Note: the PDK is modified. The flow below ran on IHP SG13G2 with a modified .lib file, in which the cells' delays, pin capacitances and power were randomly rescaled. The results are therefore not those of the original IHP SG13G2. The other PDK files (.lef, .gds, wire RC) are unchanged.

==> src/rtl/pong_pkg.sv <==
// pong_pkg: shared state, direction and geometry
// definitions for the pong datapath blocks.
package pong_pkg;

    localparam int POS_W = 10;

    localparam int DEF_SCREEN_W    = 640;
    localparam int DEF_SCREEN_H    = 480;
    localparam int DEF_LEFT_PAD_X  = 100;
    localparam int DEF_RIGHT_PAD_X = 540;
    localparam int DEF_PAD_HALF    = 20;
    localparam int DEF_BALL_HALF   = 5;

    typedef enum logic [1:0] {
        IDLE,
        SERVE_WAIT,
        PLAY
    } state_t;

    typedef logic dir_t;

    localparam dir_t DIR_LEFT  = 1'b0;
    localparam dir_t DIR_RIGHT = 1'b1;
    localparam dir_t DIR_UP    = 1'b0;
    localparam dir_t DIR_DOWN  = 1'b1;

    // Two guard bits so edge maths never wraps.
    typedef logic signed [POS_W+1:0] spos_t;

    function automatic spos_t to_s(input logic [POS_W-1:0] v);
        return spos_t'({2'b00, v});
    endfunction

    function automatic spos_t s_abs(input spos_t v);
        return v[POS_W+1] ? -v : v;
    endfunction

endpackage

==> src/rtl/ball_engine_if.sv <==
// ball_engine_if: paddle/serve inputs and ball
// position/event outputs of the ball engine.
interface ball_engine_if;
    import pong_pkg::*;

    logic [POS_W-1:0] left_paddle_pos;
    logic [POS_W-1:0] right_paddle_pos;
    logic             serve;
    logic [POS_W-1:0] ball_x_pos;
    logic [POS_W-1:0] ball_y_pos;
    logic             ball_active;
    logic             hit;
    logic             score_left;
    logic             score_right;

    modport master (
        output left_paddle_pos, right_paddle_pos, serve,
        input  ball_x_pos, ball_y_pos, ball_active,
        input  hit, score_left, score_right
    );

    modport slave (
        input  left_paddle_pos, right_paddle_pos, serve,
        output ball_x_pos, ball_y_pos, ball_active,
        output hit, score_left, score_right
    );

endinterface

==> src/rtl/ball_engine_tick_gen.sv <==
// tick_gen: one-clk strobe every DIV cycles,
// first strobe DIV cycles after reset release.
module tick_gen #(
    parameter int DIV = 65536
) (
    input  logic clk,
    input  logic reset_n,
    output logic tick
);

    localparam int CW = (DIV > 2) ? $clog2(DIV) : 1;
    localparam logic [CW-1:0] LAST = CW'(DIV - 1);

    logic [CW-1:0] cnt;

    // Free-running divider that wraps at DIV-1.
    always_ff @(posedge clk or negedge reset_n) begin
        if (!reset_n) begin
            cnt <= '0;
        end else if (cnt == LAST) begin
            cnt <= '0;
        end else begin
            cnt <= cnt + CW'(1);
        end
    end

    assign tick = (cnt == LAST);

endmodule

==> src/rtl/ball_engine.sv <==
// ball_engine: serve FSM, ball motion, wall bounce,
// paddle hits with speed-up, and miss scoring.
module ball_engine
    import pong_pkg::*;
#(
    parameter int SCREEN_W         = DEF_SCREEN_W,
    parameter int SCREEN_H         = DEF_SCREEN_H,
    parameter int LEFT_PAD_X       = DEF_LEFT_PAD_X,
    parameter int RIGHT_PAD_X      = DEF_RIGHT_PAD_X,
    parameter int PAD_HALF         = DEF_PAD_HALF,
    parameter int BALL_HALF        = DEF_BALL_HALF,
    parameter int TICK_DIV         = 65536,
    parameter int SERVE_TICKS      = 60,
    parameter int MAX_SPEED        = 4,
    parameter int HITS_PER_SPEEDUP = 4
) (
    input  logic         clk,
    input  logic         reset_n,
    ball_engine_if.slave bus
);

    localparam int SPW = $clog2(MAX_SPEED + 1);
    localparam int HCW = $clog2(HITS_PER_SPEEDUP + 1);
    localparam int SCW = $clog2(SERVE_TICKS + 1);

    localparam logic [SPW-1:0] SPD_ONE = SPW'(1);
    localparam logic [SPW-1:0] SPD_MAX = SPW'(MAX_SPEED);
    localparam logic [HCW-1:0] HC_LAST = HCW'(HITS_PER_SPEEDUP - 1);
    localparam logic [SCW-1:0] SC_LAST = SCW'(SERVE_TICKS - 1);

    localparam logic [POS_W-1:0] X_C   = POS_W'(SCREEN_W / 2);
    localparam logic [POS_W-1:0] Y_C   = POS_W'(SCREEN_H / 2);
    localparam logic [POS_W-1:0] Y_TOP = POS_W'(BALL_HALF);
    localparam logic [POS_W-1:0] Y_BOT = POS_W'(SCREEN_H - 1 - BALL_HALF);
    localparam logic [POS_W-1:0] X_RC  = POS_W'(RIGHT_PAD_X - BALL_HALF);
    localparam logic [POS_W-1:0] X_LC  = POS_W'(LEFT_PAD_X + BALL_HALF);

    localparam spos_t ZERO   = spos_t'(0);
    localparam spos_t BH     = spos_t'(BALL_HALF);
    localparam spos_t WIN    = spos_t'(PAD_HALF + BALL_HALF);
    localparam spos_t RPX    = spos_t'(RIGHT_PAD_X);
    localparam spos_t LPX    = spos_t'(LEFT_PAD_X);
    localparam spos_t X_EDGE = spos_t'(SCREEN_W - 1);
    localparam spos_t Y_EDGE = spos_t'(SCREEN_H - 1);

    logic tick;

    tick_gen #(.DIV(TICK_DIV)) u_tick (
        .clk     (clk),
        .reset_n (reset_n),
        .tick    (tick)
    );

    state_t           state, state_n;
    logic [POS_W-1:0] x, x_n, y, y_n;
    dir_t             dir_x, dir_x_n, dir_y, dir_y_n;
    logic [SPW-1:0]   speed, speed_n;
    logic [HCW-1:0]   hit_cnt, hit_cnt_n;
    logic [SCW-1:0]   serve_cnt, serve_cnt_n;
    logic             active, active_n;
    logic             hit, hit_n;
    logic             sc_l, sc_l_n, sc_r, sc_r_n;

    spos_t sx, sy, step, nx, ny;
    logic  r_hit, l_hit, out_r, out_l, top, bot;

    // Candidate move and all edge/paddle tests.
    always_comb begin
        sx    = to_s(x);
        sy    = to_s(y);
        step  = spos_t'(speed);
        nx    = (dir_x == DIR_RIGHT) ? sx + step : sx - step;
        ny    = (dir_y == DIR_DOWN) ? sy + step : sy - step;
        r_hit = (dir_x == DIR_RIGHT) && (sx + BH < RPX) &&
                (nx + BH >= RPX) &&
                (s_abs(sy - to_s(bus.right_paddle_pos)) <= WIN);
        l_hit = (dir_x == DIR_LEFT) && (sx - BH > LPX) &&
                (nx - BH <= LPX) &&
                (s_abs(sy - to_s(bus.left_paddle_pos)) <= WIN);
        out_r = (nx + BH >= X_EDGE);
        out_l = (nx - BH <= ZERO);
        top   = (ny - BH <= ZERO);
        bot   = (ny + BH >= Y_EDGE);
    end

    // Next-state: serve sequencing and play update.
    always_comb begin
        state_n     = state;
        x_n         = x;
        y_n         = y;
        dir_x_n     = dir_x;
        dir_y_n     = dir_y;
        speed_n     = speed;
        hit_cnt_n   = hit_cnt;
        serve_cnt_n = serve_cnt;
        active_n    = active;
        hit_n       = 1'b0;
        sc_l_n      = 1'b0;
        sc_r_n      = 1'b0;
        unique case (state)
            IDLE: begin
                if (bus.serve) begin
                    state_n     = SERVE_WAIT;
                    serve_cnt_n = '0;
                end
            end
            SERVE_WAIT: begin
                if (tick) begin
                    if (serve_cnt == SC_LAST) begin
                        state_n  = PLAY;
                        active_n = 1'b1;
                    end else begin
                        serve_cnt_n = serve_cnt + SCW'(1);
                    end
                end
            end
            PLAY: begin
                if (tick) begin
                    y_n = ny[POS_W-1:0];
                    if (top) begin
                        y_n     = Y_TOP;
                        dir_y_n = DIR_DOWN;
                    end else if (bot) begin
                        y_n     = Y_BOT;
                        dir_y_n = DIR_UP;
                    end
                    if (r_hit) begin
                        x_n     = X_RC;
                        dir_x_n = DIR_LEFT;
                    end else if (l_hit) begin
                        x_n     = X_LC;
                        dir_x_n = DIR_RIGHT;
                    end else if (out_r || out_l) begin
                        // Miss wins over any wall bounce.
                        state_n   = IDLE;
                        active_n  = 1'b0;
                        x_n       = X_C;
                        y_n       = Y_C;
                        dir_y_n   = dir_y;
                        speed_n   = SPD_ONE;
                        hit_cnt_n = '0;
                        sc_l_n    = out_r;
                        sc_r_n    = ~out_r;
                        dir_x_n   = out_r ? DIR_RIGHT : DIR_LEFT;
                    end else begin
                        x_n = nx[POS_W-1:0];
                    end
                    if (r_hit || l_hit) begin
                        hit_n = 1'b1;
                        if (hit_cnt == HC_LAST) begin
                            hit_cnt_n = '0;
                            if (speed != SPD_MAX) begin
                                speed_n = speed + SPW'(1);
                            end
                        end else begin
                            hit_cnt_n = hit_cnt + HCW'(1);
                        end
                    end
                end
            end
            default: state_n = IDLE;
        endcase
    end

    // Register all state and the output pulses.
    always_ff @(posedge clk or negedge reset_n) begin
        if (!reset_n) begin
            state     <= IDLE;
            x         <= X_C;
            y         <= Y_C;
            dir_x     <= DIR_RIGHT;
            dir_y     <= DIR_DOWN;
            speed     <= SPD_ONE;
            hit_cnt   <= '0;
            serve_cnt <= '0;
            active    <= 1'b0;
            hit       <= 1'b0;
            sc_l      <= 1'b0;
            sc_r      <= 1'b0;
        end else begin
            state     <= state_n;
            x         <= x_n;
            y         <= y_n;
            dir_x     <= dir_x_n;
            dir_y     <= dir_y_n;
            speed     <= speed_n;
            hit_cnt   <= hit_cnt_n;
            serve_cnt <= serve_cnt_n;
            active    <= active_n;
            hit       <= hit_n;
            sc_l      <= sc_l_n;
            sc_r      <= sc_r_n;
        end
    end

    assign bus.ball_x_pos  = x;
    assign bus.ball_y_pos  = y;
    assign bus.ball_active = active;
    assign bus.hit         = hit;
    assign bus.score_left  = sc_l;
    assign bus.score_right = sc_r;

endmodule

==> src/flat_wrapper.sv <==
// flat-port wrapper written by rule: the top's interface ports become plain ports
module ball_engine_flat import pong_pkg::*;
#(
    parameter int SCREEN_W         = DEF_SCREEN_W,
    parameter int SCREEN_H         = DEF_SCREEN_H,
    parameter int LEFT_PAD_X       = DEF_LEFT_PAD_X,
    parameter int RIGHT_PAD_X      = DEF_RIGHT_PAD_X,
    parameter int PAD_HALF         = DEF_PAD_HALF,
    parameter int BALL_HALF        = DEF_BALL_HALF,
    parameter int TICK_DIV         = 65536,
    parameter int SERVE_TICKS      = 60,
    parameter int MAX_SPEED        = 4,
    parameter int HITS_PER_SPEEDUP = 4
)
  (clk, reset_n, bus_left_paddle_pos, bus_right_paddle_pos, bus_serve, bus_ball_x_pos, bus_ball_y_pos, bus_ball_active, bus_hit, bus_score_left, bus_score_right);
  ball_engine_if bus_i ();
  input  logic clk;
  input  logic reset_n;
  input wire logic [$bits(bus_i.left_paddle_pos)-1:0] bus_left_paddle_pos;
  input wire logic [$bits(bus_i.right_paddle_pos)-1:0] bus_right_paddle_pos;
  input wire logic [$bits(bus_i.serve)-1:0] bus_serve;
  output wire logic [$bits(bus_i.ball_x_pos)-1:0] bus_ball_x_pos;
  output wire logic [$bits(bus_i.ball_y_pos)-1:0] bus_ball_y_pos;
  output wire logic [$bits(bus_i.ball_active)-1:0] bus_ball_active;
  output wire logic [$bits(bus_i.hit)-1:0] bus_hit;
  output wire logic [$bits(bus_i.score_left)-1:0] bus_score_left;
  output wire logic [$bits(bus_i.score_right)-1:0] bus_score_right;
  assign bus_i.left_paddle_pos = bus_left_paddle_pos;
  assign bus_i.right_paddle_pos = bus_right_paddle_pos;
  assign bus_i.serve = bus_serve;
  assign bus_ball_x_pos = bus_i.ball_x_pos;
  assign bus_ball_y_pos = bus_i.ball_y_pos;
  assign bus_ball_active = bus_i.ball_active;
  assign bus_hit = bus_i.hit;
  assign bus_score_left = bus_i.score_left;
  assign bus_score_right = bus_i.score_right;
  ball_engine #(.SCREEN_W(SCREEN_W), .SCREEN_H(SCREEN_H), .LEFT_PAD_X(LEFT_PAD_X), .RIGHT_PAD_X(RIGHT_PAD_X), .PAD_HALF(PAD_HALF), .BALL_HALF(BALL_HALF), .TICK_DIV(TICK_DIV), .SERVE_TICKS(SERVE_TICKS), .MAX_SPEED(MAX_SPEED), .HITS_PER_SPEEDUP(HITS_PER_SPEEDUP)) u_core (.clk(clk), .reset_n(reset_n), .bus(bus_i));
endmodule
==> config.mk <==
export PLATFORM = ihp-sg13g2
export DESIGN_NAME = ball_engine_flat
export DESIGN_NICKNAME = d
export VERILOG_FILES = /design/src/rtl/pong_pkg.sv /design/src/rtl/ball_engine_if.sv /design/src/rtl/ball_engine_tick_gen.sv /design/src/rtl/ball_engine.sv /design/src/flat_wrapper.sv
export SDC_FILE = /design/constraint.sdc
export NUM_CORES = 1
export LEC_CHECK = 0
export BUFFER_PORTS_ARGS = -buffer_cell sg13g2_buf_2
export CAP_MARGIN = 20
export CORE_MARGIN = 20
export CORE_UTILIZATION = 63
export DETAILED_ROUTE_END_ITERATION = 12
export LIB_FILES = /design/modified/sg13g2_stdcell_typ_1p20V_25C.lib
export PLACE_DENSITY = 0.84
export REMOVE_ABC_BUFFERS = 1
export SYNTH_ARGS = -nofsm -noshare
export SYNTH_HDL_FRONTEND = slang
export SYNTH_SLANG_ARGS = --single-unit
export TNS_END_PERCENT = 1
==> constraint.sdc <==
create_clock -name clk -period 4.59 [get_ports clk]
set_input_delay 1.377 -clock clk [delete_from_list [all_inputs] [get_ports clk]]
set_output_delay 1.377 -clock clk [all_outputs]
set_load 0.01 [all_outputs]
==> ihp-sg13g2_excerpts/config.mk <==
# Some lines of ihp-sg13g2/config.mk
# The design's config.mk overrides what is set with ?=.
export DONT_USE_CELLS += \
sg13g2_lgcp_1 \
sg13g2_sighold \
sg13g2_slgcp_1 \
sg13g2_dfrbp_2
export MIN_ROUTING_LAYER    ?= Metal2
export MAX_ROUTING_LAYER    ?= Metal5
==> ihp-sg13g2_excerpts/tech.lef <==
# Some lines of ihp-sg13g2/lef/sg13g2_tech.lef
LAYER Metal1
  TYPE ROUTING ;
  DIRECTION HORIZONTAL ;
  PITCH 0.42 ;
  WIDTH 0.16 ;
END Metal1
LAYER Metal2
  TYPE ROUTING ;
  DIRECTION VERTICAL ;
  PITCH 0.48 ;
  WIDTH 0.20 ;
END Metal2
LAYER Metal3
  TYPE ROUTING ;
  DIRECTION HORIZONTAL ;
  PITCH 0.42 ;
  WIDTH 0.20 ;
END Metal3
LAYER Metal4
  TYPE ROUTING ;
  DIRECTION VERTICAL ;
  PITCH 0.48 ;
  WIDTH 0.20 ;
END Metal4
LAYER Metal5
  TYPE ROUTING ;
  DIRECTION HORIZONTAL ;
  PITCH 0.42 ;
  WIDTH 0.20 ;
END Metal5
# Some lines of ihp-sg13g2/lef/sg13g2_stdcell.lef
SITE CoreSite
  CLASS CORE ;
  SIZE 0.48 BY 3.78 ;
END CoreSite
==> ihp-sg13g2_excerpts/setRC.tcl <==
# Some lines of ihp-sg13g2/setRC.tcl
# Resistance in kohm and capacitance in pF, per um of wire. Final timing uses extracted values instead.
set_layer_rc -layer Metal2 -resistance 2.53519E-03 -capacitance 1.69121E-04
set_layer_rc -layer Metal3 -resistance 1.54329E-03 -capacitance 1.82832E-04
set_layer_rc -layer Metal4 -resistance 6.31424E-04 -capacitance 1.66454E-04
set_layer_rc -layer Metal5 -resistance 6.84051E-04 -capacitance 8.57431E-05
set_wire_rc -signal -resistance 2.07259E-03 -capacitance 1.73072E-04
set_wire_rc -clock -resistance 2.48603E-03 -capacitance 1.44812E-04
==> ihp-sg13g2_excerpts/modified/cells.lib <==
/* Modified .lib (not the original IHP SG13G2 values) */
/* An excerpt, not the whole library; the values are the modified ones that the flow read. Cells:
   for some kinds of gate, the type with the most instances after synthesis of the first run. Some
   cells of the worst setup path after synthesis of the first run are included. Some of that path's
   arcs have their delay table, with only the index points near the path's slews and loads. Of an
   arc's conditions, only those that set its delay on the path are kept. The other tables are
   samples, cut to their first index points. Everything else is left out. */
/* /design/modified/sg13g2_stdcell_typ_1p20V_25C.lib (modified) */
library (sg13g2_stdcell_typ_1p20V_25C) {
  delay_model : table_lookup;
  capacitive_load_unit (1,pf);
  leakage_power_unit : "1pW";
  time_unit : "1ns";
  voltage_unit : "1V";
  nom_voltage : 1.2;
  power_lut_template (POWER_7x7ds1) {
    variable_1 : input_transition_time;
    variable_2 : total_output_net_capacitance;
  }
  lu_table_template (TIMING_DELAY_7x7ds1) {
    variable_1 : input_net_transition;
    variable_2 : total_output_net_capacitance;
  }
  power_lut_template (passive_POWER_7x1ds1) {
    variable_1 : input_transition_time;
  }
  cell (sg13g2_a21o_1) {
    area : 12.7008;
    pin (X) {
      direction : "output";
      function : "((A1*A2)+B1)";
      timing () {
        related_pin : "B1";
        timing_sense : positive_unate;
        timing_type : combinational;
        when : "(A1 * !A2)";
        cell_rise (TIMING_DELAY_7x7ds1) {
          index_1 ("0.0186, 0.0966");
          index_2 ("0.001, 0.0234");
          values ( \
            "0.0745804, 0.168047", \
            "0.122598, 0.218264" \
          );
        }
      }
    }
    pin (A1) {
      direction : "input";
      capacitance : 0.00307087;
    }
    pin (A2) {
      direction : "input";
      capacitance : 0.00317229;
    }
    pin (B1) {
      direction : "input";
      capacitance : 0.00297374;
    }
  }
  cell (sg13g2_a21oi_1) {
    area : 9.072;
    cell_leakage_power : 90.4368;
    pin (Y) {
      direction : "output";
      function : "!((A1*A2)+B1)";
    }
    pin (A1) {
      direction : "input";
      capacitance : 0.00340573;
    }
    pin (A2) {
      direction : "input";
      capacitance : 0.00344592;
    }
    pin (B1) {
      direction : "input";
      capacitance : 0.00325247;
    }
  }
  cell (sg13g2_and2_1) {
    area : 9.072;
    cell_leakage_power : 184.397;
    pin (X) {
      direction : "output";
      function : "(A*B)";
    }
    pin (A) {
      direction : "input";
      capacitance : 0.00269511;
    }
    pin (B) {
      direction : "input";
      capacitance : 0.00268829;
    }
  }
  cell (sg13g2_and3_1) {
    area : 12.7008;
    pin (X) {
      direction : "output";
      function : "(A*B*C)";
      timing () {
        related_pin : "B";
        timing_sense : positive_unate;
        timing_type : combinational;
        cell_rise (TIMING_DELAY_7x7ds1) {
          index_1 ("0.0966, 0.174");
          index_2 ("0.001, 0.0234");
          values ( \
            "0.193374, 0.306894", \
            "0.227308, 0.343309" \
          );
        }
      }
    }
    pin (A) {
      direction : "input";
      capacitance : 0.00268786;
    }
    pin (B) {
      direction : "input";
      capacitance : 0.00266527;
    }
    pin (C) {
      direction : "input";
      capacitance : 0.00267383;
    }
  }
  cell (sg13g2_buf_1) {
    area : 7.2576;
    cell_leakage_power : 132.38;
    pin (X) {
      direction : "output";
      function : "A";
    }
    pin (A) {
      direction : "input";
      capacitance : 0.00233129;
    }
  }
  cell (sg13g2_buf_8) {
    area : 23.5872;
    pin (X) {
      direction : "output";
      function : "A";
      timing () {
        related_pin : "A";
        timing_sense : positive_unate;
        timing_type : combinational;
        cell_rise (TIMING_DELAY_7x7ds1) {
          index_1 ("0.0186, 0.0966");
          index_2 ("0.001, 0.1872, 0.312");
          values ( \
            "0.075425, 0.17376, 0.23298", \
            "0.126466, 0.226388, 0.285408" \
          );
        }
      }
    }
    pin (A) {
      direction : "input";
      capacitance : 0.00882275;
    }
  }
  cell (sg13g2_dfrbpq_1) {
    area : 48.9888;
    cell_leakage_power : 372.677;
    pin (Q) {
      direction : "output";
      function : "IQ";
      timing () {
        related_pin : "CLK";
        timing_sense : non_unate;
        timing_type : rising_edge;
        cell_rise (TIMING_DELAY_7x7ds1) {
          index_1 ("0.0186, 0.0966");
          index_2 ("0.001, 0.0234, 0.039");
          values ( \
            "0.151623, 0.214909, 0.256926", \
            "0.188067, 0.251911, 0.29404" \
          );
        }
      }
    }
    pin (CLK) {
      direction : "input";
      capacitance : 0.0034621;
      internal_power () {
        rise_power (passive_POWER_7x1ds1) {
          index_1 ("0.0186, 0.0966, 0.174");
          values ( \
            "0.0117096, 0.0113001, 0.0113281" \
          );
        }
      }
    }
    pin (D) {
      direction : "input";
      capacitance : 0.00177452;
    }
    pin (RESET_B) {
      direction : "input";
      capacitance : 0.00635832;
    }
    ff (IQ,IQN) {
      clear : "RESET_B'";
      clocked_on : "CLK";
      next_state : "D";
    }
  }
  cell (sg13g2_inv_1) {
    area : 5.4432;
    cell_leakage_power : 54.8128;
    pin (Y) {
      direction : "output";
      function : "!(A)";
      timing () {
        related_pin : "A";
        timing_sense : negative_unate;
        timing_type : combinational;
        cell_rise (TIMING_DELAY_7x7ds1) {
          index_1 ("0.0186, 0.0966");
          index_2 ("0.001, 0.0234, 0.039");
          values ( \
            "0.0324922, 0.134137, 0.202456", \
            "0.0629368, 0.201259, 0.2723" \
          );
        }
      }
    }
    pin (A) {
      direction : "input";
      capacitance : 0.00252336;
    }
  }
  cell (sg13g2_mux2_1) {
    area : 18.144;
    cell_leakage_power : 226.632;
    pin (X) {
      direction : "output";
      function : "(!S*A0)+(S*A1)";
      timing () {
        related_pin : "S";
        timing_sense : negative_unate;
        timing_type : combinational;
        when : "(A0 * !A1)";
        cell_fall (TIMING_DELAY_7x7ds1) {
          index_1 ("0.0966, 0.174");
          index_2 ("0.001, 0.0234, 0.039");
          values ( \
            "0.153073, 0.211817, 0.244079", \
            "0.172007, 0.230646, 0.26304" \
          );
        }
      }
    }
    pin (A0) {
      direction : "input";
      capacitance : 0.00328105;
    }
    pin (A1) {
      direction : "input";
      capacitance : 0.00340384;
    }
    pin (S) {
      direction : "input";
      capacitance : 0.00595937;
    }
  }
  cell (sg13g2_nand2_1) {
    area : 7.2576;
    cell_leakage_power : 84.4954;
    pin (Y) {
      direction : "output";
      function : "!(A*B)";
      internal_power () {
        related_pin : "B";
        rise_power (POWER_7x7ds1) {
          index_1 ("0.0186, 0.0966, 0.174");
          index_2 ("0.001, 0.0234");
          values ( \
            "0.00260868, 0.00280599", \
            "0.00240467, 0.00262394", \
            "0.00256025, 0.00254147" \
          );
        }
      }
    }
    pin (A) {
      direction : "input";
      capacitance : 0.00320338;
    }
    pin (B) {
      direction : "input";
      capacitance : 0.00330571;
    }
  }
  cell (sg13g2_nand4_1) {
    area : 10.8864;
    pin (Y) {
      direction : "output";
      function : "!(A*B*C*D)";
      timing () {
        related_pin : "C";
        timing_sense : negative_unate;
        timing_type : combinational;
        cell_fall (TIMING_DELAY_7x7ds1) {
          index_1 ("0.0186, 0.0966, 0.174, 0.3294");
          index_2 ("0.001, 0.0234, 0.039");
          values ( \
            "0.126704, 0.411382, 0.607394", \
            "0.167744, 0.459363, 0.656042", \
            "0.196421, 0.501072, 0.698861", \
            "0.238779, 0.575986, 0.78009" \
          );
        }
      }
    }
    pin (A) {
      direction : "input";
      capacitance : 0.00318684;
    }
    pin (B) {
      direction : "input";
      capacitance : 0.00334148;
    }
    pin (C) {
      direction : "input";
      capacitance : 0.00336227;
    }
    pin (D) {
      direction : "input";
      capacitance : 0.00332927;
    }
  }
  cell (sg13g2_nor2_1) {
    area : 7.2576;
    cell_leakage_power : 61.3634;
    pin (Y) {
      direction : "output";
      function : "!(A+B)";
    }
    pin (A) {
      direction : "input";
      capacitance : 0.00386166;
    }
    pin (B) {
      direction : "input";
      capacitance : 0.00370721;
    }
  }
  cell (sg13g2_nor4_2) {
    area : 21.7728;
    pin (Y) {
      direction : "output";
      function : "!(A+B+C+D)";
      timing () {
        related_pin : "B";
        timing_sense : negative_unate;
        timing_type : combinational;
        cell_rise (TIMING_DELAY_7x7ds1) {
          index_1 ("0.0186, 0.0966");
          index_2 ("0.001, 0.0468, 0.078");
          values ( \
            "0.127682, 0.457451, 0.678868", \
            "0.158126, 0.48949, 0.711349" \
          );
        }
      }
    }
    pin (A) {
      direction : "input";
      capacitance : 0.00731378;
    }
    pin (B) {
      direction : "input";
      capacitance : 0.00726079;
    }
    pin (C) {
      direction : "input";
      capacitance : 0.00720352;
    }
    pin (D) {
      direction : "input";
      capacitance : 0.00702814;
    }
  }
  cell (sg13g2_o21ai_1) {
    area : 9.072;
    cell_leakage_power : 106.378;
    pin (Y) {
      direction : "output";
      function : "!((A1+A2)*B1)";
      timing () {
        related_pin : "A1";
        timing_sense : negative_unate;
        timing_type : combinational;
        cell_rise (TIMING_DELAY_7x7ds1) {
          index_1 ("0.0186, 0.0966, 0.174");
          index_2 ("0.001, 0.0234");
          values ( \
            "0.0574837, 0.192319", \
            "0.0819995, 0.220188", \
            "0.0979402, 0.244038" \
          );
        }
      }
      internal_power () {
        related_pin : "B1";
        rise_power (POWER_7x7ds1) {
          index_1 ("0.0186, 0.0966");
          index_2 ("0.001, 0.0234");
          values ( \
            "0.00338323, 0.0044092", \
            "0.00307685, 0.00393768" \
          );
        }
      }
    }
    pin (A1) {
      direction : "input";
      capacitance : 0.00330412;
    }
    pin (A2) {
      direction : "input";
      capacitance : 0.00327379;
    }
    pin (B1) {
      direction : "input";
      capacitance : 0.00314544;
    }
  }
  cell (sg13g2_or2_1) {
    area : 9.072;
    cell_leakage_power : 182.683;
    pin (X) {
      direction : "output";
      function : "(A+B)";
      timing () {
        related_pin : "A";
        timing_sense : positive_unate;
        timing_type : combinational;
        cell_rise (TIMING_DELAY_7x7ds1) {
          index_1 ("0.3294, 0.6408");
          index_2 ("0.001, 0.0234");
          values ( \
            "0.181104, 0.263527", \
            "0.236497, 0.32799" \
          );
        }
      }
    }
    pin (A) {
      direction : "input";
      capacitance : 0.00224656;
    }
    pin (B) {
      direction : "input";
      capacitance : 0.00209038;
    }
  }
  cell (sg13g2_tielo) {
    area : 7.2576;
    cell_leakage_power : 57.2695;
    pin (L_LO) {
      direction : "output";
      function : "0";
    }
  }
  cell (sg13g2_xnor2_1) {
    area : 14.5152;
    cell_leakage_power : 173.343;
    pin (Y) {
      direction : "output";
      function : "!(A^B)";
      timing () {
        related_pin : "A";
        timing_sense : non_unate;
        timing_type : combinational;
        cell_rise (TIMING_DELAY_7x7ds1) {
          index_1 ("0.0186, 0.0966, 0.174");
          index_2 ("0.001, 0.0234, 0.039");
          values ( \
            "0.0647314, 0.221834, 0.328853", \
            "0.097506, 0.260114, 0.367566", \
            "0.117866, 0.293177, 0.401557" \
          );
        }
      }
    }
    pin (A) {
      direction : "input";
      capacitance : 0.00562179;
    }
    pin (B) {
      direction : "input";
      capacitance : 0.00508831;
    }
  }
}
The following results are with the modified .lib, not the original.
; ---- Word level (Yosys, flattened, before mapping)
; Cells that the tools add are included.
[word_totals]
ff_bits = 56
latchBits = 0
ramBits = 0
romBits = 0
input_bits = 23
output_inout_bits = 24
wordCells = 145
n_memories = 0
[classes]
add_sub_neg = 18
mul = 0
div_mod_pow = 0
order_cmp = 10
eq_ne = 17
n_shift = 0
mux = 65
bitwise_logic = 2
n_reduce_logical = 20
[ops]
columns = operator, count
row1 = 10-bit 2-to-1 mux, 8
row2 = 12-bit 2-to-1 mux, 4
row3 = 3-bit 2-to-1 mux, 11
row4 = 1-bit 2-to-1 mux, 28
row5 = "12-bit by 4-bit adder with 12-bit output, second input constant", 2
row6 = "12-bit by 11-bit >= comparator with 1-bit output, second input constant", 2
row7 = "12-bit by 1-bit less-or-equal comparator with 1-bit output, second input constant", 2
row8 = "12-bit by 6-bit less-or-equal comparator with 1-bit output, second input constant", 2
row9 = 12-bit negator, 2
row10 = "12-bit by 4-bit subtractor with 12-bit output, second input constant", 2
row11 = 10-bit by 3-bit adder with 11-bit output, 2
row12 = 10-bit by 10-bit subtractor with 11-bit output, 2
row13 = 10-bit by 3-bit subtractor with 11-bit output, 2
row14 = 6-bit 2-to-1 mux, 3
row15 = "16-bit by 1-bit adder with 16-bit output, second input constant", 1
row16 = "16-bit == test, second input constant", 1
row17 = 16-bit 2-to-1 mux, 1
row18 = 2-bit 2-to-1 mux, 7
row19 = 7-bit AND reduction, 2
row20 = "12-bit by 10-bit >= comparator with 1-bit output, second input constant", 1
row21 = "12-bit by 8-bit greater-than comparator with 1-bit output, second input constant", 1
row22 = "12-bit by 8-bit less-or-equal comparator with 1-bit output, second input constant", 1
row23 = "12-bit by 11-bit < comparator with 1-bit output, second input constant", 1
row24 = "2-bit != test, second input constant", 6
row25 = 24 further kinds, 38

; ---- Longest topological paths before layout
; Gate-level depths: netlist of the first run.
[logic_depth]
depth_word = 11
ltp_mapped = 17
mapped_depth_nobuf = 12

; ---- Modules after synthesis
; From an unflattened synthesis of the first run, not the netlist that was laid out.
[unflattened]
hier_cells = 875
hier_area_um2 = 10978.0
[by_module_without_submodules]
columns = module, n_inst, cells_per_inst, area_each_um2, seq_area_each_um2
row1 = ball_engine, 1, 822, 9780.5, 1910.6
row2 = tick_gen, 1, 53, 1197.5, 783.8

; ---- Worst setup path before layout of the first run
; No wires, ideal clock.
[synth_path]
path_kind = input to register
startpoint = input bus_left_paddle_pos[1]
endpoint = register u_core.speed[1]
setup_ns = 0.119
t_arrival_ns = 3.988
required_time_ns = 4.471
setup_slack_ns = 0.483
path_stages = 14
path_buffers = 2
cell_sequence = buf_8 nand3b_1 nand3_1 nand4_1 nand4_1 and3_1 nand2_1 a22oi_1 mux2_1 nor4_2 or2_1 buf_8 a21o_1 a21o_1
[synth_via]
elab_chain_len = 10
elab_cells_between_ends = 11
classes_between = add/sub (2) / order compare (1) / mux (6) / reduce/logical (2)
[synth_lines]
columns = item, line
row1 = "start, declared", flat_wrapper.sv:19  ; input wire logic [$bits(bus_i.left_paddle_pos)-1:0] bus_left_paddle_pos;
row2 = 10-bit by 10-bit subtractor with 11-bit output *, ball_engine.sv:79  ; (s_abs(sy - to_s(bus.left_paddle_pos)) <= WIN);
row3 = 12-bit negator, pong_pkg.sv:35  ; return v[POS_W+1] ? -v : v;
row4 = 12-bit 2-to-1 mux *, pong_pkg.sv:35
row5 = 12-bit by 6-bit less-or-equal comparator with 1-bit output *, ball_engine.sv:79
row6 = 1-bit logical AND *, ball_engine.sv:78  ; (nx - BH <= LPX) &&
row7 = 3-bit 2-to-1 mux, ball_engine.sv:130  ; end else if (l_hit) begin
row8 = 3-bit 2-to-1 mux, ball_engine.sv:127  ; if (r_hit) begin
row9 = 3-bit 2-to-1 mux, ball_engine.sv:152  ; if (speed != SPD_MAX) begin
row10 = 3-bit 2-to-1 mux, ball_engine.sv:150  ; if (hit_cnt == HC_LAST) begin
row11 = 3-bit 2-to-1 mux *, ball_engine.sv:148  ; if (r_hit || l_hit) begin
row12 = "end signal, assigned", ball_engine.sv:186  ; speed <= speed_n;
row13 = "end, declared", ball_engine.sv:57  ; logic [SPW-1:0] speed, speed_n;
; Every way passes the cells marked *; elsewhere a longest branch is shown, timed or not.
; A chain may end at the register's enable or synchronous reset.

; ---- Worst setup path after layout of the first run
[layout_path]
startpoint = input bus_right_paddle_pos[0]
endpoint = register u_core.speed[1]
[layout_via]
elab_chain_len = 9
elab_cells_between_ends = 10
classes_between = add/sub (2) / order compare (1) / mux (5) / reduce/logical (2)
[layout_lines]
columns = item, line
row1 = "start, declared", flat_wrapper.sv:20  ; input wire logic [$bits(bus_i.right_paddle_pos)-1:0] bus_right_paddle_pos;
row2 = 10-bit by 10-bit subtractor with 11-bit output *, ball_engine.sv:76  ; (s_abs(sy - to_s(bus.right_paddle_pos)) <= WIN);
row3 = 12-bit negator, pong_pkg.sv:35
row4 = 12-bit 2-to-1 mux *, pong_pkg.sv:35
row5 = 12-bit by 6-bit less-or-equal comparator with 1-bit output *, ball_engine.sv:76
row6 = 1-bit logical AND *, ball_engine.sv:75  ; (nx + BH >= RPX) &&
row7 = 3-bit 2-to-1 mux, ball_engine.sv:127
row8 = 3-bit 2-to-1 mux, ball_engine.sv:152
row9 = 3-bit 2-to-1 mux, ball_engine.sv:150
row10 = 3-bit 2-to-1 mux *, ball_engine.sv:148
; Marks and branches as above.

; ---- Use of the excerpt's cells after synthesis of the first run
[synth_cells_by_type]
columns = lib_cell, count, area_um2
row1 = o21ai_1, 85, 771.1
row2 = nand2_1, 83, 602.4
row3 = nor2_1, 68, 493.5
row4 = a21oi_1, 61, 553.4
row5 = dfrbpq_1, 55, 2694.4
row6 = buf_1, 51, 370.1
row7 = inv_1, 39, 212.3
row8 = xnor2_1, 27, 391.9
row9 = and2_1, 25, 226.8
row10 = a21o_1, 22, 279.4
row11 = nand4_1, 20, 217.7
row12 = mux2_1, 15, 272.2
row13 = or2_1, 12, 108.9
row14 = and3_1, 9, 114.3
row15 = buf_8, 3, 70.8
row16 = nor4_2, 3, 65.3
row17 = tielo, 1, 7.3
row18 = types not in the excerpt (19), 239, 2535.9
row19 = total, 818, 9987.6

; ---- Slew, load and delay along the worst setup path after synthesis of the first run
; No wires, ideal clock.
[synth_path_start]
path_kind = input to register
port_arrival_ns = 1.3770
[synth_path_arcs]
columns = lib_cell, arc, edges, input_slew_ns, fanout, load_pF, arc_delay_ns, out_arrival_ns
row1 = buf_8, A to X, rise to rise, 0.0000, 6, 0.0234, 0.0750, 1.4520
row2 = nand3b_1, C to Y, rise to fall, 0.0328, 3, 0.0090, 0.1818, 1.6338
row3 = nand3_1, C to Y, fall to rise, 0.1612, 3, 0.0097, 0.1799, 1.8138
row4 = nand4_1, C to Y, rise to fall, 0.1353, 5, 0.0154, 0.3736, 2.1874
row5 = nand4_1, A to Y, fall to rise, 0.3289, 2, 0.0062, 0.1821, 2.3695
row6 = and3_1, B to X, rise to rise, 0.1560, 3, 0.0098, 0.2648, 2.6343
row7 = nand2_1, B to Y, rise to fall, 0.0906, 1, 0.0034, 0.1107, 2.7450
row8 = a22oi_1, A2 to Y, fall to rise, 0.0844, 1, 0.0060, 0.1646, 2.9096
row9 = mux2_1, S to X, rise to fall, 0.1540, 2, 0.0111, 0.1936, 3.1032
row10 = nor4_2, B to Y, fall to rise, 0.0534, 7, 0.0268, 0.3274, 3.4306
row11 = or2_1, A to X, rise to rise, 0.3467, 1, 0.0090, 0.2137, 3.6443
row12 = buf_8, A to X, rise to rise, 0.0661, 6, 0.0203, 0.1168, 3.7611
row13 = a21o_1, A1 to X, rise to rise, 0.0349, 1, 0.0030, 0.1336, 3.8946
row14 = a21o_1, B1 to X, rise to rise, 0.0440, 1, 0.0018, 0.0934, 3.9881
[synth_capture]
t_arrival_ns = 3.9881
required_time_ns = 4.4712
setup_slack_ns = 0.4831

The following results are with the modified .lib, not the original.
==> flow_metrics.py, run 1 <==
metrics = {
    "cts": {
        "cts_tree": "done",
        "clk_path_buf_depth": 2,
        "clockRootBuffer": "buf_4",
        "numCtsBuffers": 9,
        "cts_resized": 0,
        "clkLatencyLatePin_ps": 340,
        "htreeDepth": 3,
        "path_clk_slew_ps": 70,
        "cts_num_sinks": 55,
        "cts_setup_buffers": 0,
        "cts_hold_buf": 0,
    },
    "power": {
        "powerDensity_nw_per_um2": 98.66,
        "seq_power_share_pct": 65.4,
        "p_leak_nw": 327.8,
        "switchingPower_mw": 0.1608,
        "pwr-share-clk_pct": 26.1,
        "power_mw": 1.017,
        "p_int_mw": 0.8557,
        "switching_share_pct": 15.81,
        "share_comb_of_total_power_pct": 8.4,
        "ir_drop_uv": 2676,
    },
    "yosys": {
        "syn_avg_cell_area_sq_um": 12.21,
        "synth_seq_cells": 55,
        "synth_comb_area_leader": "simple AND/OR/NAND/NOR gates",
        "synth_compound_area_share_pct": 21.21,
        "ys_seq_area_share_pct": 26.98,
        "synth_cell_types": 36,
        "netlist_area_sq_um": 9988,
        "synth_xor_area_share_pct": 6.104,
        "synthMuxAreaShare_pct": 2.725,
        "synthCells": 818,
        "ys_warn_count": 1,
        "synth_simple_gate_area_share_pct": 34.46,
    },
    "timing": {
        "max_slew_margin_pct": 73.36,
        "clock_skew_ps": 14.82,
        "max_slew.worst_pin.slew_ps": 668.0,
        "rsz0062_at_grt": "false",
        "finalSetupTns_ps": 0,
        "period_minus_slack_ps": 4367,
        "period_share_pct": 95.14,
        "drv_fanout": 0,
        "whs_ps": 307.0,
        "setup_viol": 0,
        "hold_viol": 0,
        "max_freq_ghz": 0.2290,
        "worst_slack_ps": 223.0,
        "slew_violations": 0,
    },
    "placed_design": {
        "dp_hpwl_mm": 16.87,
        "port_buffers": 45,
        "placed_cells": 843,
        "post-place-ws_ps": -58.80,
        "place_congestion": 0.5052,
        "placed_area_sq_um": 10160,
    },
    "floorplan": {
        "pin_count": 47,
        "n_tap_cell": 0,
        "die_w_um": 165.9,
        "core-area_sq_um": 15150,
        "die_area_sq_um": 27530,
        "rows": 32,
        "start_util_pct": 65.91,
        "chipHeight_um": 165.9,
    },
    "worst_setup_path": {
        "crit_buf_inv": 1,
        "worstSetupPathType": "in2reg",
        "r2r-start": "u_core.bus.ball_x_pos[2]$_DFFE_PN0P_",
        "critPathMaxStageDelay_ps": 430,
        "worstPathCellList": "buf_2 -> nor2b_1 -> a221oi_1 -> or4_1 -> a21oi_1 -> nand2b_2 -> a221oi_1 -> nand2b_1 -> or4_1 -> a221oi_1 -> or2_1 -> a21o_1 -> a21o_1",
        "cpMostUsedCell": "a221oi_1",
        "timing.critical_path.from": "bus_right_paddle_pos[0]",
        "cp_slowest_cell": "a221oi_1",
        "endpoint_kind": "register",
        "required_ps": 4810,
        "arrival_ps": 4590,
        "cp_max_fo": 6,
        "cp_top_family": "compound AO/OA/AOI/OAI gates",
        "startpoint_type": "input port",
        "r2r_end": "u_core.speed[1]$_DFFE_PN0P_",
        "rrSetupSlack_ps": 700,
        "worstRegToRegCells": 12,
    },
    "routing": {
        "drcViolationCount": 0,
        "wl_metal2_mm": 11.09,
        "viasPerCell": 6.894,
        "wl_metal4_mm": 1.382,
        "wl_metal3_mm": 8.354,
        "ant_nets": 0,
        "drtPass1Iterations": 7,
        "num_vias": 5881,
        "drtIter0Drc": 609,
        "avgRoutedWirePerCell_um": 24.42,
        "detail_route.wirelength_mm": 20.83,
    },
    "run_status": {
        "status": "complete, no violations",
    },
    "global_routing": {
        "grt_pass1_wl_mm": 33.98,
        "grt_pass1_vias": 5516,
        "grt_max_degree": 9,
        "grt_overflow": 0,
        "grtUsageTotal_pct": 10.04,
        "antenna_found_initial": 0,
    },
    "finish": {
        "fin_util_pct": 68.01,
        "layout_common_cells": "o21ai_1 (85), nand2_1 (83), nor2_1 (68), a21oi_1 (61), dfrbpq_1 (55)",
        "n_antenna_cell": 0,
        "drive_gt1_share_pct": 8.089,
        "stdcell_count": 853,
        "layout.nets": 877,
        "areaGrowthSynthToFinish_pct": 3.179,
        "final_common_cell": "o21ai_1",
        "stdcell_area_sq_um": 10310,
    },
    "min_path": {
        "hold_class": "reg2reg",
        "min_to": "u_core.u_tick.cnt[5]$_DFF_PN0_",
        "hold_path_depth": 1,
        "min_from": "u_core.u_tick.cnt[5]$_DFF_PN0_",
    },
    "flow_run": {
        "drv_cap": 0,
    },
}
[worst reg2reg max path, delay by kind of cell (launching register included)]
family / cells / stage delay, ps
AOI/OAI and AO/OA: 5 / 980
buffers and inverters: 2 / 580
DFF: 1 / 230
and+or+nand+nor: 5 / 1990
[area by class of cell]
| class | count | area, sq um |
|---|---|---|
| multi-input combinational | 649 | 6443 |
| fill | 830 | 4848 |
| sequential | 55 | 2694 |
| timing repair buffer | 98 | 796.5 |
| inverter | 40 | 219.5 |
| clock buffer | 10 | 145.2 |
| tie | 1 | 7.258 |
[logic make-up (layout without fill, tap and decap cells)]
family | Yosys count | after routing
other cells | 1 | 1
buf+inv | 113 | 148
compound gates | 208 | 208
mux | 15 | 15
xor+xnor | 42 | 42
simple gates | 384 | 384
flops | 55 | 55
[routing by layer]
metal	share of wire, %	global-route usage (%)	vias to the layer above
Metal3	40	14.01	272
Metal4	6.6	0.3573	2
Metal5	0.024	0	-
Metal1	-	-	2941
Metal2	53	27.44	2666
[worst max path at each step]
stage,end,slack [ps],depth (start not counted)
after CTS,u_core.speed[1]$_DFFE_PN0P_,300,13
after global placement,u_core.speed[1]$_DFFE_PN0P_,180,13
final,u_core.speed[1]$_DFFE_PN0P_,220,13
after global routing,u_core.speed[1]$_DFFE_PN0P_,10,13
after floorplan,u_core.speed[1]$_DFFE_PN0P_,340,12
after detailed placement,u_core.speed[1]$_DFFE_PN0P_,-60,13
[cell usage after synthesis]
cell type   n  area [sq um]
inv_1      39         212.3
nor4_2      3         65.32
nand3b_1    4         50.80
nor2_2      3         32.66
or3_1       4         50.80
nor3_1     24         217.7
inv_2       1         7.258
dfrbpq_1   55          2694
nor3_2      1         16.33
a22oi_1    18         195.3
a21o_1     22         279.4
buf_8       3         70.76
a21oi_2     3         43.55
nand2b_2    1         14.52
nand3_1    49         444.5
nor2_1     68         493.5
or4_1       4         58.06
a21oi_1    61         553.4
and3_1      9         114.3
o21ai_1    85         771.1
nor2b_1    23         208.7
a221oi_1   19         275.8
nand4_1    20         217.7
nand2_1    83         602.4
buf_4       2         29.03
or2_1      12         108.9
mux2_1     15         272.2
buf_2      17         154.2
xnor2_1    27         391.9
tielo       1         7.258
xor2_1     15         217.7
and4_1      7         101.6
nor4_1     10         108.9
nand2b_1   34         308.4
and2_1     25         226.8
buf_1      51         370.1
[registers in the layout (all words and copies together), names as in the netlist, 2 cells and up]
register               cells
u_core.u_tick.cnt         16
u_core.bus.ball_x_pos     10
u_core.bus.ball_y_pos      9
u_core.serve_cnt           6
u_core.hit_cnt             3
u_core.speed               3
u_core.state               2
[power by group through the flow]
stage	clock (mW)	combinational (mW)	sequential, mW
floorplan	0	0.0502	0.681
global placement	0	0.0806	0.680
detailed placement	0	0.0843	0.680
CTS	0.267	0.0846	0.665
global route	0.284	0.0921	0.664
finish	0.266	0.0859	0.665
Note: power is estimated with default switching activity, not from simulation.
==> run 2, diff against run 1 <==
--- a/config.mk
+++ b/config.mk
@@ -8,10 +8,11 @@
 export BUFFER_PORTS_ARGS = -buffer_cell sg13g2_buf_2
 export CAP_MARGIN = 20
 export CORE_MARGIN = 20
-export CORE_UTILIZATION = 63
+export CORE_UTILIZATION = 65
 export DETAILED_ROUTE_END_ITERATION = 12
+export GPL_TIMING_DRIVEN = 0
 export LIB_FILES = /design/modified/sg13g2_stdcell_typ_1p20V_25C.lib
-export PLACE_DENSITY = 0.84
+export PLACE_DENSITY = 0.86
 export REMOVE_ABC_BUFFERS = 1
 export SYNTH_ARGS = -nofsm -noshare
 export SYNTH_HDL_FRONTEND = slang
==> constraint.sdc (replaced) <==
create_clock -name clk -period 5.4 [get_ports clk]
set_input_delay 1.62 -clock clk [delete_from_list [all_inputs] [get_ports clk]]
set_output_delay 1.62 -clock clk [all_outputs]
set_load 0.01 [all_outputs]
The following results are with the modified .lib, not the original.
==> run 2 against run 1 <==
  * Power fell by 15%
  * First-iteration DRC count rose by 18%
  * Highest routed layer unchanged
  * Largest power group unchanged
  * Setup slack improved by 190 ps
  * Flip-flop and latch count did not move
  * Cell count rose by 1.5%
  * Global-route usage rose by 0.84 points
  * Clock skew fell by 4.6 ps
  * Combinational power fell by 14%
  * Critical path type unchanged
  * Sequential share of layout area fell by 0.23 points
  * Critical endpoint unchanged
==> flow_metrics.py, run 2 (same netlist as run 1, synthesis figures left out) <==
metrics = {
    "floorplan": {
        "pin_count": 47,
        "die_w_um": 164.0,
        "rows": 32,
        "chipHeight_um": 164.0,
        "core-area_sq_um": 14920,
        "start_util_pct": 66.94,
        "n_tap_cell": 0,
        "die_area_sq_um": 26880,
    },
    "global_routing": {
        "grt_pass1_wl_mm": 35.08,
        "grt_max_degree": 9,
        "grtUsageTotal_pct": 10.87,
        "grt_overflow": 0,
        "antenna_found_initial": 0,
        "grt_pass1_vias": 5739,
    },
    "cts": {
        "cts_tree": "done",
        "cts_hold_buf": 0,
        "numCtsBuffers": 9,
        "clkLatencyLatePin_ps": 340,
        "cts_resized": 0,
        "clk_path_buf_depth": 2,
        "cts_setup_buffers": 0,
        "htreeDepth": 3,
        "clockRootBuffer": "buf_4",
        "path_clk_slew_ps": 80,
        "cts_num_sinks": 55,
    },
    "power": {
        "p_leak_nw": 318.7,
        "power_mw": 0.8643,
        "powerDensity_nw_per_um2": 83.14,
        "ir_drop_uv": 2618,
    },
    "timing": {
        "finalSetupTns_ps": 0,
        "period_minus_slack_ps": 4988,
        "clock_skew_ps": 10.19,
        "period_share_pct": 92.38,
        "slew_violations": 0,
        "rsz0062_at_grt": "false",
        "drv_fanout": 0,
        "setup_viol": 0,
        "hold_viol": 0,
        "worst_slack_ps": 411.6,
        "max_freq_ghz": 0.2005,
        "max_slew_margin_pct": 68.75,
        "max_slew.worst_pin.slew_ps": 783.6,
    },
    "finish": {
        "areaGrowthSynthToFinish_pct": 4.087,
        "n_fill_cell": 764,
        "seqCellArea_sq_um": 2694,
        "layout.nets": 890,
        "largest_reg_flops": 16,
        "n_antenna_cell": 0,
        "layout_common_cells": "o21ai_1 (85), nand2_1 (83), nor2_1 (68), buf_1 (66), a21oi_1 (61)",
        "regMostFlops": "u_core.u_tick.cnt",
        "stdcell_count": 866,
        "multi_input_area_sq_um": 6443,
        "final_common_cell": "o21ai_1",
        "drive_gt1_share_pct": 7.737,
    },
    "placed_design": {
        "dp_hpwl_mm": 17.07,
        "port_buffers": 45,
        "placed_cells": 856,
        "place_congestion": 0.4952,
        "post-place-ws_ps": 138.1,
    },
    "routing": {
        "ant_nets": 0,
        "detail_route.wirelength_mm": 21.14,
        "avgRoutedWirePerCell_um": 24.41,
        "routed.top_layer": "Metal5",
        "wl_metal3_mm": 8.374,
        "drcViolationCount": 0,
        "drtPass1Iterations": 4,
        "wl_metal4_mm": 1.858,
        "num_vias": 6069,
        "wl_metal2_mm": 10.88,
        "drtIter0Drc": 718,
        "viasPerCell": 7.008,
    },
    "worst_setup_path": {
        "cpMostUsedCell": "a221oi_1",
        "cp_max_fo": 7,
        "cp_top_family": "compound AO/OA/AOI/OAI gates",
        "worstPathCellList": "buf_2 -> nor2b_1 -> a221oi_1 -> or4_1 -> a21oi_1 -> nand2b_2 -> a221oi_1 -> nand2b_1 -> or4_1 -> a221oi_1 -> or2_1 -> a21o_1 -> a21o_1",
        "cp_slowest_cell": "a221oi_1",
        "required_ps": 5630,
        "worstSetupPathType": "in2reg",
        "startpoint_type": "input port",
        "arrival_ps": 5220,
        "crit_buf_inv": 1,
        "critPathMaxStageDelay_ps": 670,
        "endpoint_kind": "register",
    },
    "run_status": {
        "status": "complete, no violations",
    },
    "flow_run": {
        "drv_cap": 0,
    },
    "min_path": {
        "hold_class": "reg2reg",
    },
}
[run 2: cell count changes in the layout (fill, tap and decap cells not counted)]
| cell | before | now |
|---|---|---|
| buf_1 | 51 | 66 |
| buf_2 | 47 | 45 |
[run 2: metrics by stage]
step	hold WS [ps]	instance area (sq um)	utilization [%]
detailed placement	283.0	10250	68.70
finish	298.4	10400	69.67
global placement	278.4	9772	65.49
CTS	302.3	10400	69.67
global route	325.4	10400	69.67
floorplan	266.9	9364	-
[run 2: final timing paths]
path / cells after the start / start / end / slack (ps)
max: 13 / bus_right_paddle_pos[0] / u_core.speed[1]$_DFFE_PN0P_ / 410
min: 1 / u_core.u_tick.cnt[3]$_DFF_PN0_ / u_core.u_tick.cnt[3]$_DFF_PN0_ / 300
max reg2reg: 14 / u_core.speed[1]$_DFFE_PN0P_ / u_core.bus.ball_x_pos[9]$_DFFE_PN0P_ / 790
min reg2reg: 1 / u_core.u_tick.cnt[3]$_DFF_PN0_ / u_core.u_tick.cnt[3]$_DFF_PN0_ / 300
max in group asynchronous: 4 / reset_n / u_core.u_tick.cnt[6]$_DFF_PN0_ / 2810
min in group asynchronous: 2 / reset_n / u_core.state[1]$_DFFE_PN0P_ / 1710
[run 2: worst reg2reg max path, delay by kind of cell (launching register included)]
kind,cells,stage delay [ps]
AOI/OAI and AO/OA,4,710
buffers and inverters,4,1070
DFF,1,190
and+or+nand+nor,6,2480
[run 2: layout make-up]
| type | instances | area share, % |
|---|---|---|
| tie | 1 | 0.06981 |
| sequential | 55 | 25.92 |
| timing repair buffer | 111 | 8.534 |
| multi-input combinational | 649 | 61.97 |
| clock buffer | 10 | 1.396 |
| inverter | 40 | 2.112 |
[run 2: layer usage]
layer / track usage (%) / vias up
Metal2: 29.80 / 2723
Metal5: 0 / -
Metal4: 0.5830 / 6
Metal3: 14.97 / 374
Metal1: - / 2966
[run 2: where the power goes]
part / internal [mW] / switching (mW) / total [mW]
Clock: 0.127 / 0.0979 / 0.225
Sequential: 0.565 / 0.000222 / 0.566
Combinational: 0.0361 / 0.0380 / 0.0741
==> run 3, diff against run 2 <==
--- a/config.mk
+++ b/config.mk
@@ -7,12 +7,14 @@
 export LEC_CHECK = 0
 export BUFFER_PORTS_ARGS = -buffer_cell sg13g2_buf_2
 export CAP_MARGIN = 20
+export CELL_PAD_IN_SITES_DETAIL_PLACEMENT = 2
+export CELL_PAD_IN_SITES_GLOBAL_PLACEMENT = 2
 export CORE_MARGIN = 20
-export CORE_UTILIZATION = 65
+export CORE_UTILIZATION = 41
 export DETAILED_ROUTE_END_ITERATION = 12
 export GPL_TIMING_DRIVEN = 0
 export LIB_FILES = /design/modified/sg13g2_stdcell_typ_1p20V_25C.lib
-export PLACE_DENSITY = 0.86
+export PLACE_DENSITY_LB_ADDON = 0.1
 export REMOVE_ABC_BUFFERS = 1
 export SYNTH_ARGS = -nofsm -noshare
 export SYNTH_HDL_FRONTEND = slang
The following results are with the modified .lib, not the original.
==> run 3 against run 2 <==
  * Flip-flop and latch count is the same
  * Sequential power rose by 0.7%
  * Worst hold slack gained 2.7 ps
  * Die area up 43%
  * Clock power grew 57%
  * Combinational power grew 2%
  * Critical path depth stayed put
  * Via count fell by 2.9%
  * Power grew 16%
  * Global-route usage is 1.8 points lower
  * Cell count down 0.46%
  * Clock skew shrank 5.8 ps
==> flow_metrics.py, run 3 (same netlist as run 1, synthesis figures left out) <==
metrics = {
    "run_status": {
        "status": "complete, no violations",
    },
    "timing": {
        "drv_fanout": 0,
        "period_share_pct": 90.50,
        "hold_viol": 0,
        "max_slew.worst_pin.slew_ps": 823.8,
        "clock_skew_ps": 4.411,
        "max_slew_margin_pct": 67.15,
        "rsz0062_at_grt": "false",
        "period_minus_slack_ps": 4887,
        "setup_viol": 0,
        "slew_violations": 0,
        "max_freq_ghz": 0.2046,
    },
    "routing": {
        "ant_nets": 0,
        "drtIter0Drc": 305,
        "detail_route.wirelength_mm": 26.53,
        "drcViolationCount": 0,
        "drtPass1Iterations": 4,
        "avgRoutedWirePerCell_um": 30.78,
        "num_vias": 5896,
        "viasPerCell": 6.840,
    },
    "finish": {
        "fin_util_pct": 44.44,
        "stdcell_count": 862,
        "drive_gt1_share_pct": 7.889,
        "layout_common_cells": "o21ai_1 (85), nand2_1 (83), nor2_1 (68), a21oi_1 (61), buf_1 (61)",
        "areaGrowthSynthToFinish_pct": 4.632,
        "n_antenna_cell": 0,
        "final_common_cell": "o21ai_1",
        "layout.nets": 886,
        "regMostFlops": "u_core.u_tick.cnt",
        "largest_reg_flops": 16,
    },
    "global_routing": {
        "grt_overflow": 0,
        "antenna_found_initial": 0,
        "use_metal3_pct": 13.14,
        "grt_pass1_vias": 6220,
        "grt_pass1_wl_mm": 42.15,
        "metal2_usage_pct": 24.61,
        "grt_max_degree": 9,
        "global_route.usage.metal4_pct": 0,
        "busiest_layer": "Metal2",
        "grtUsageTotal_pct": 9.107,
    },
    "placed_design": {
        "port_buffers": 45,
        "placed_cells": 850,
        "dp_hpwl_mm": 21.34,
        "place_congestion": 0.4873,
    },
    "flow_run": {
        "drv_cap": 0,
    },
    "worst_setup_path": {
        "endpoint": "u_core.speed[1]$_DFFE_PN0P_",
        "rrSetupSlack_ps": 1020,
        "required_ps": 5550,
        "arrival_ps": 5040,
        "timing.critical_path.from": "bus_left_paddle_pos[1]",
        "worstRegToRegCells": 14,
        "worstSetupPathType": "in2reg",
        "cp_slowest_cell": "nand4_1",
        "startpoint_type": "input port",
        "r2r_end": "u_core.bus.ball_y_pos[1]$_DFFE_PN0P_",
        "worstPathCellList": "buf_2 -> nand3b_1 -> nand3_1 -> nand4_1 -> nand4_1 -> and3_1 -> a21oi_1 -> or2_1 -> a221oi_1 -> nor4_2 -> or2_1 -> a21o_1 -> a21o_1",
        "critPathMaxStageDelay_ps": 520,
        "cp_top_family": "simple AND/OR/NAND/NOR gates",
        "r2r-start": "u_core.speed[0]$_DFFE_PN1P_",
        "cp_max_fo": 7,
        "crit_buf_inv": 1,
        "cp.depth": 13,
        "endpoint_kind": "register",
    },
    "power": {
        "ir_drop_uv": 1692,
        "powerDensity_nw_per_um2": 95.63,
        "p_leak_nw": 810.1,
    },
    "floorplan": {
        "rows": 40,
        "n_tap_cell": 0,
        "chipHeight_um": 196.1,
        "core-area_sq_um": 23510,
        "pin_count": 47,
        "die_w_um": 196.1,
        "die_area_sq_um": 38450,
        "start_util_pct": 42.48,
    },
    "cts": {
        "clkLatencyLatePin_ps": 260,
        "cts_num_sinks": 55,
        "clockRootBuffer": "buf_8",
        "cts_tree": "done",
        "cts_hold_buf": 0,
        "path_clk_slew_ps": 50,
        "htreeDepth": 3,
        "cts_resized": 0,
        "numCtsBuffers": 9,
        "clk_path_buf_depth": 2,
    },
    "min_path": {
        "hold_class": "reg2reg",
    },
}
run 3: power breakdown:
group,switching (mW),internal [mW],total [mW]
Sequential,0.000143,0.569,0.570
Clock,0.114,0.240,0.354
Combinational,0.0395,0.0359,0.0755
run 3: worst min-delay path by stage:
stage                                      to                           start  cells after the start  slack (ps)
5_1_grt         u_core.hit_cnt[2]$_DFFE_PN0P_   u_core.hit_cnt[2]$_DFFE_PN0P_                      2         320
6_report        u_core.hit_cnt[2]$_DFFE_PN0P_   u_core.hit_cnt[2]$_DFFE_PN0P_                      2         300
2_1_floorplan     u_core.state[0]$_DFFE_PN0P_     u_core.state[1]$_DFFE_PN0P_                      1         270
3_5_place_dp   u_core.u_tick.cnt[5]$_DFF_PN0_  u_core.u_tick.cnt[5]$_DFF_PN0_                      1         290
3_3_place_gp   u_core.u_tick.cnt[3]$_DFF_PN0_  u_core.u_tick.cnt[3]$_DFF_PN0_                      1         280
4_1_cts        u_core.u_tick.cnt[3]$_DFF_PN0_  u_core.u_tick.cnt[3]$_DFF_PN0_                      1         310
run 3: metrics by stage:
step	instance area (sq um)	setup WS (ps)	hold WS [ps]	total power [mW]	setup TNS [ps]
detailed placement	10210	-163.1	290.8	0.6529	-871.6
CTS	10430	111.6	305.2	1.003	0
global placement	9772	-79.57	279.8	0.6476	-211.4
finish	10450	513.0	301.1	0.9994	0
global route	10450	220.4	321.7	1.020	0
floorplan	9364	903.0	266.9	0.6216	0
run 3: final cells by class:
class,instances,area [sq um]
Clock buffer,10,226.8
Tie cell,1,7.258
Multi-Input combinational cell,649,6443
Sequential cell,55,2694
Timing Repair Buffer,107,860.0
Inverter,40,219.5
Fill cell,1676,13060
run 3: worst register-to-register path, stage delays in order, from the launching register on:
cell,delay [ps]
dfrbpq_1,200
buf_1,260
buf_1,260
nor2b_1,220
a221oi_1,230
nor4_2,540
nand3_1,680
nand4_1,260
o21ai_1,110
a22oi_1,260
and2_1,290
buf_1,300
nand2b_1,330
a21oi_1,210
mux2_1,120
run 3: metal layers:
metal / wire length, um / part of all wire (%) / vias up
Metal4: 572 / 2.2 / 0
Metal3: 10850 / 41 / 107
Metal5: 0 / 0 / -
Metal1: - / - / 2968
Metal2: 15110 / 57 / 2821
run 3: repair_timing:
item / 4_1_cts / 5_1_grt
endpoints found under the setup margin: 0 / 9
setup buffers: 0 / 2
endpoints found under the hold margin: 0 / 0
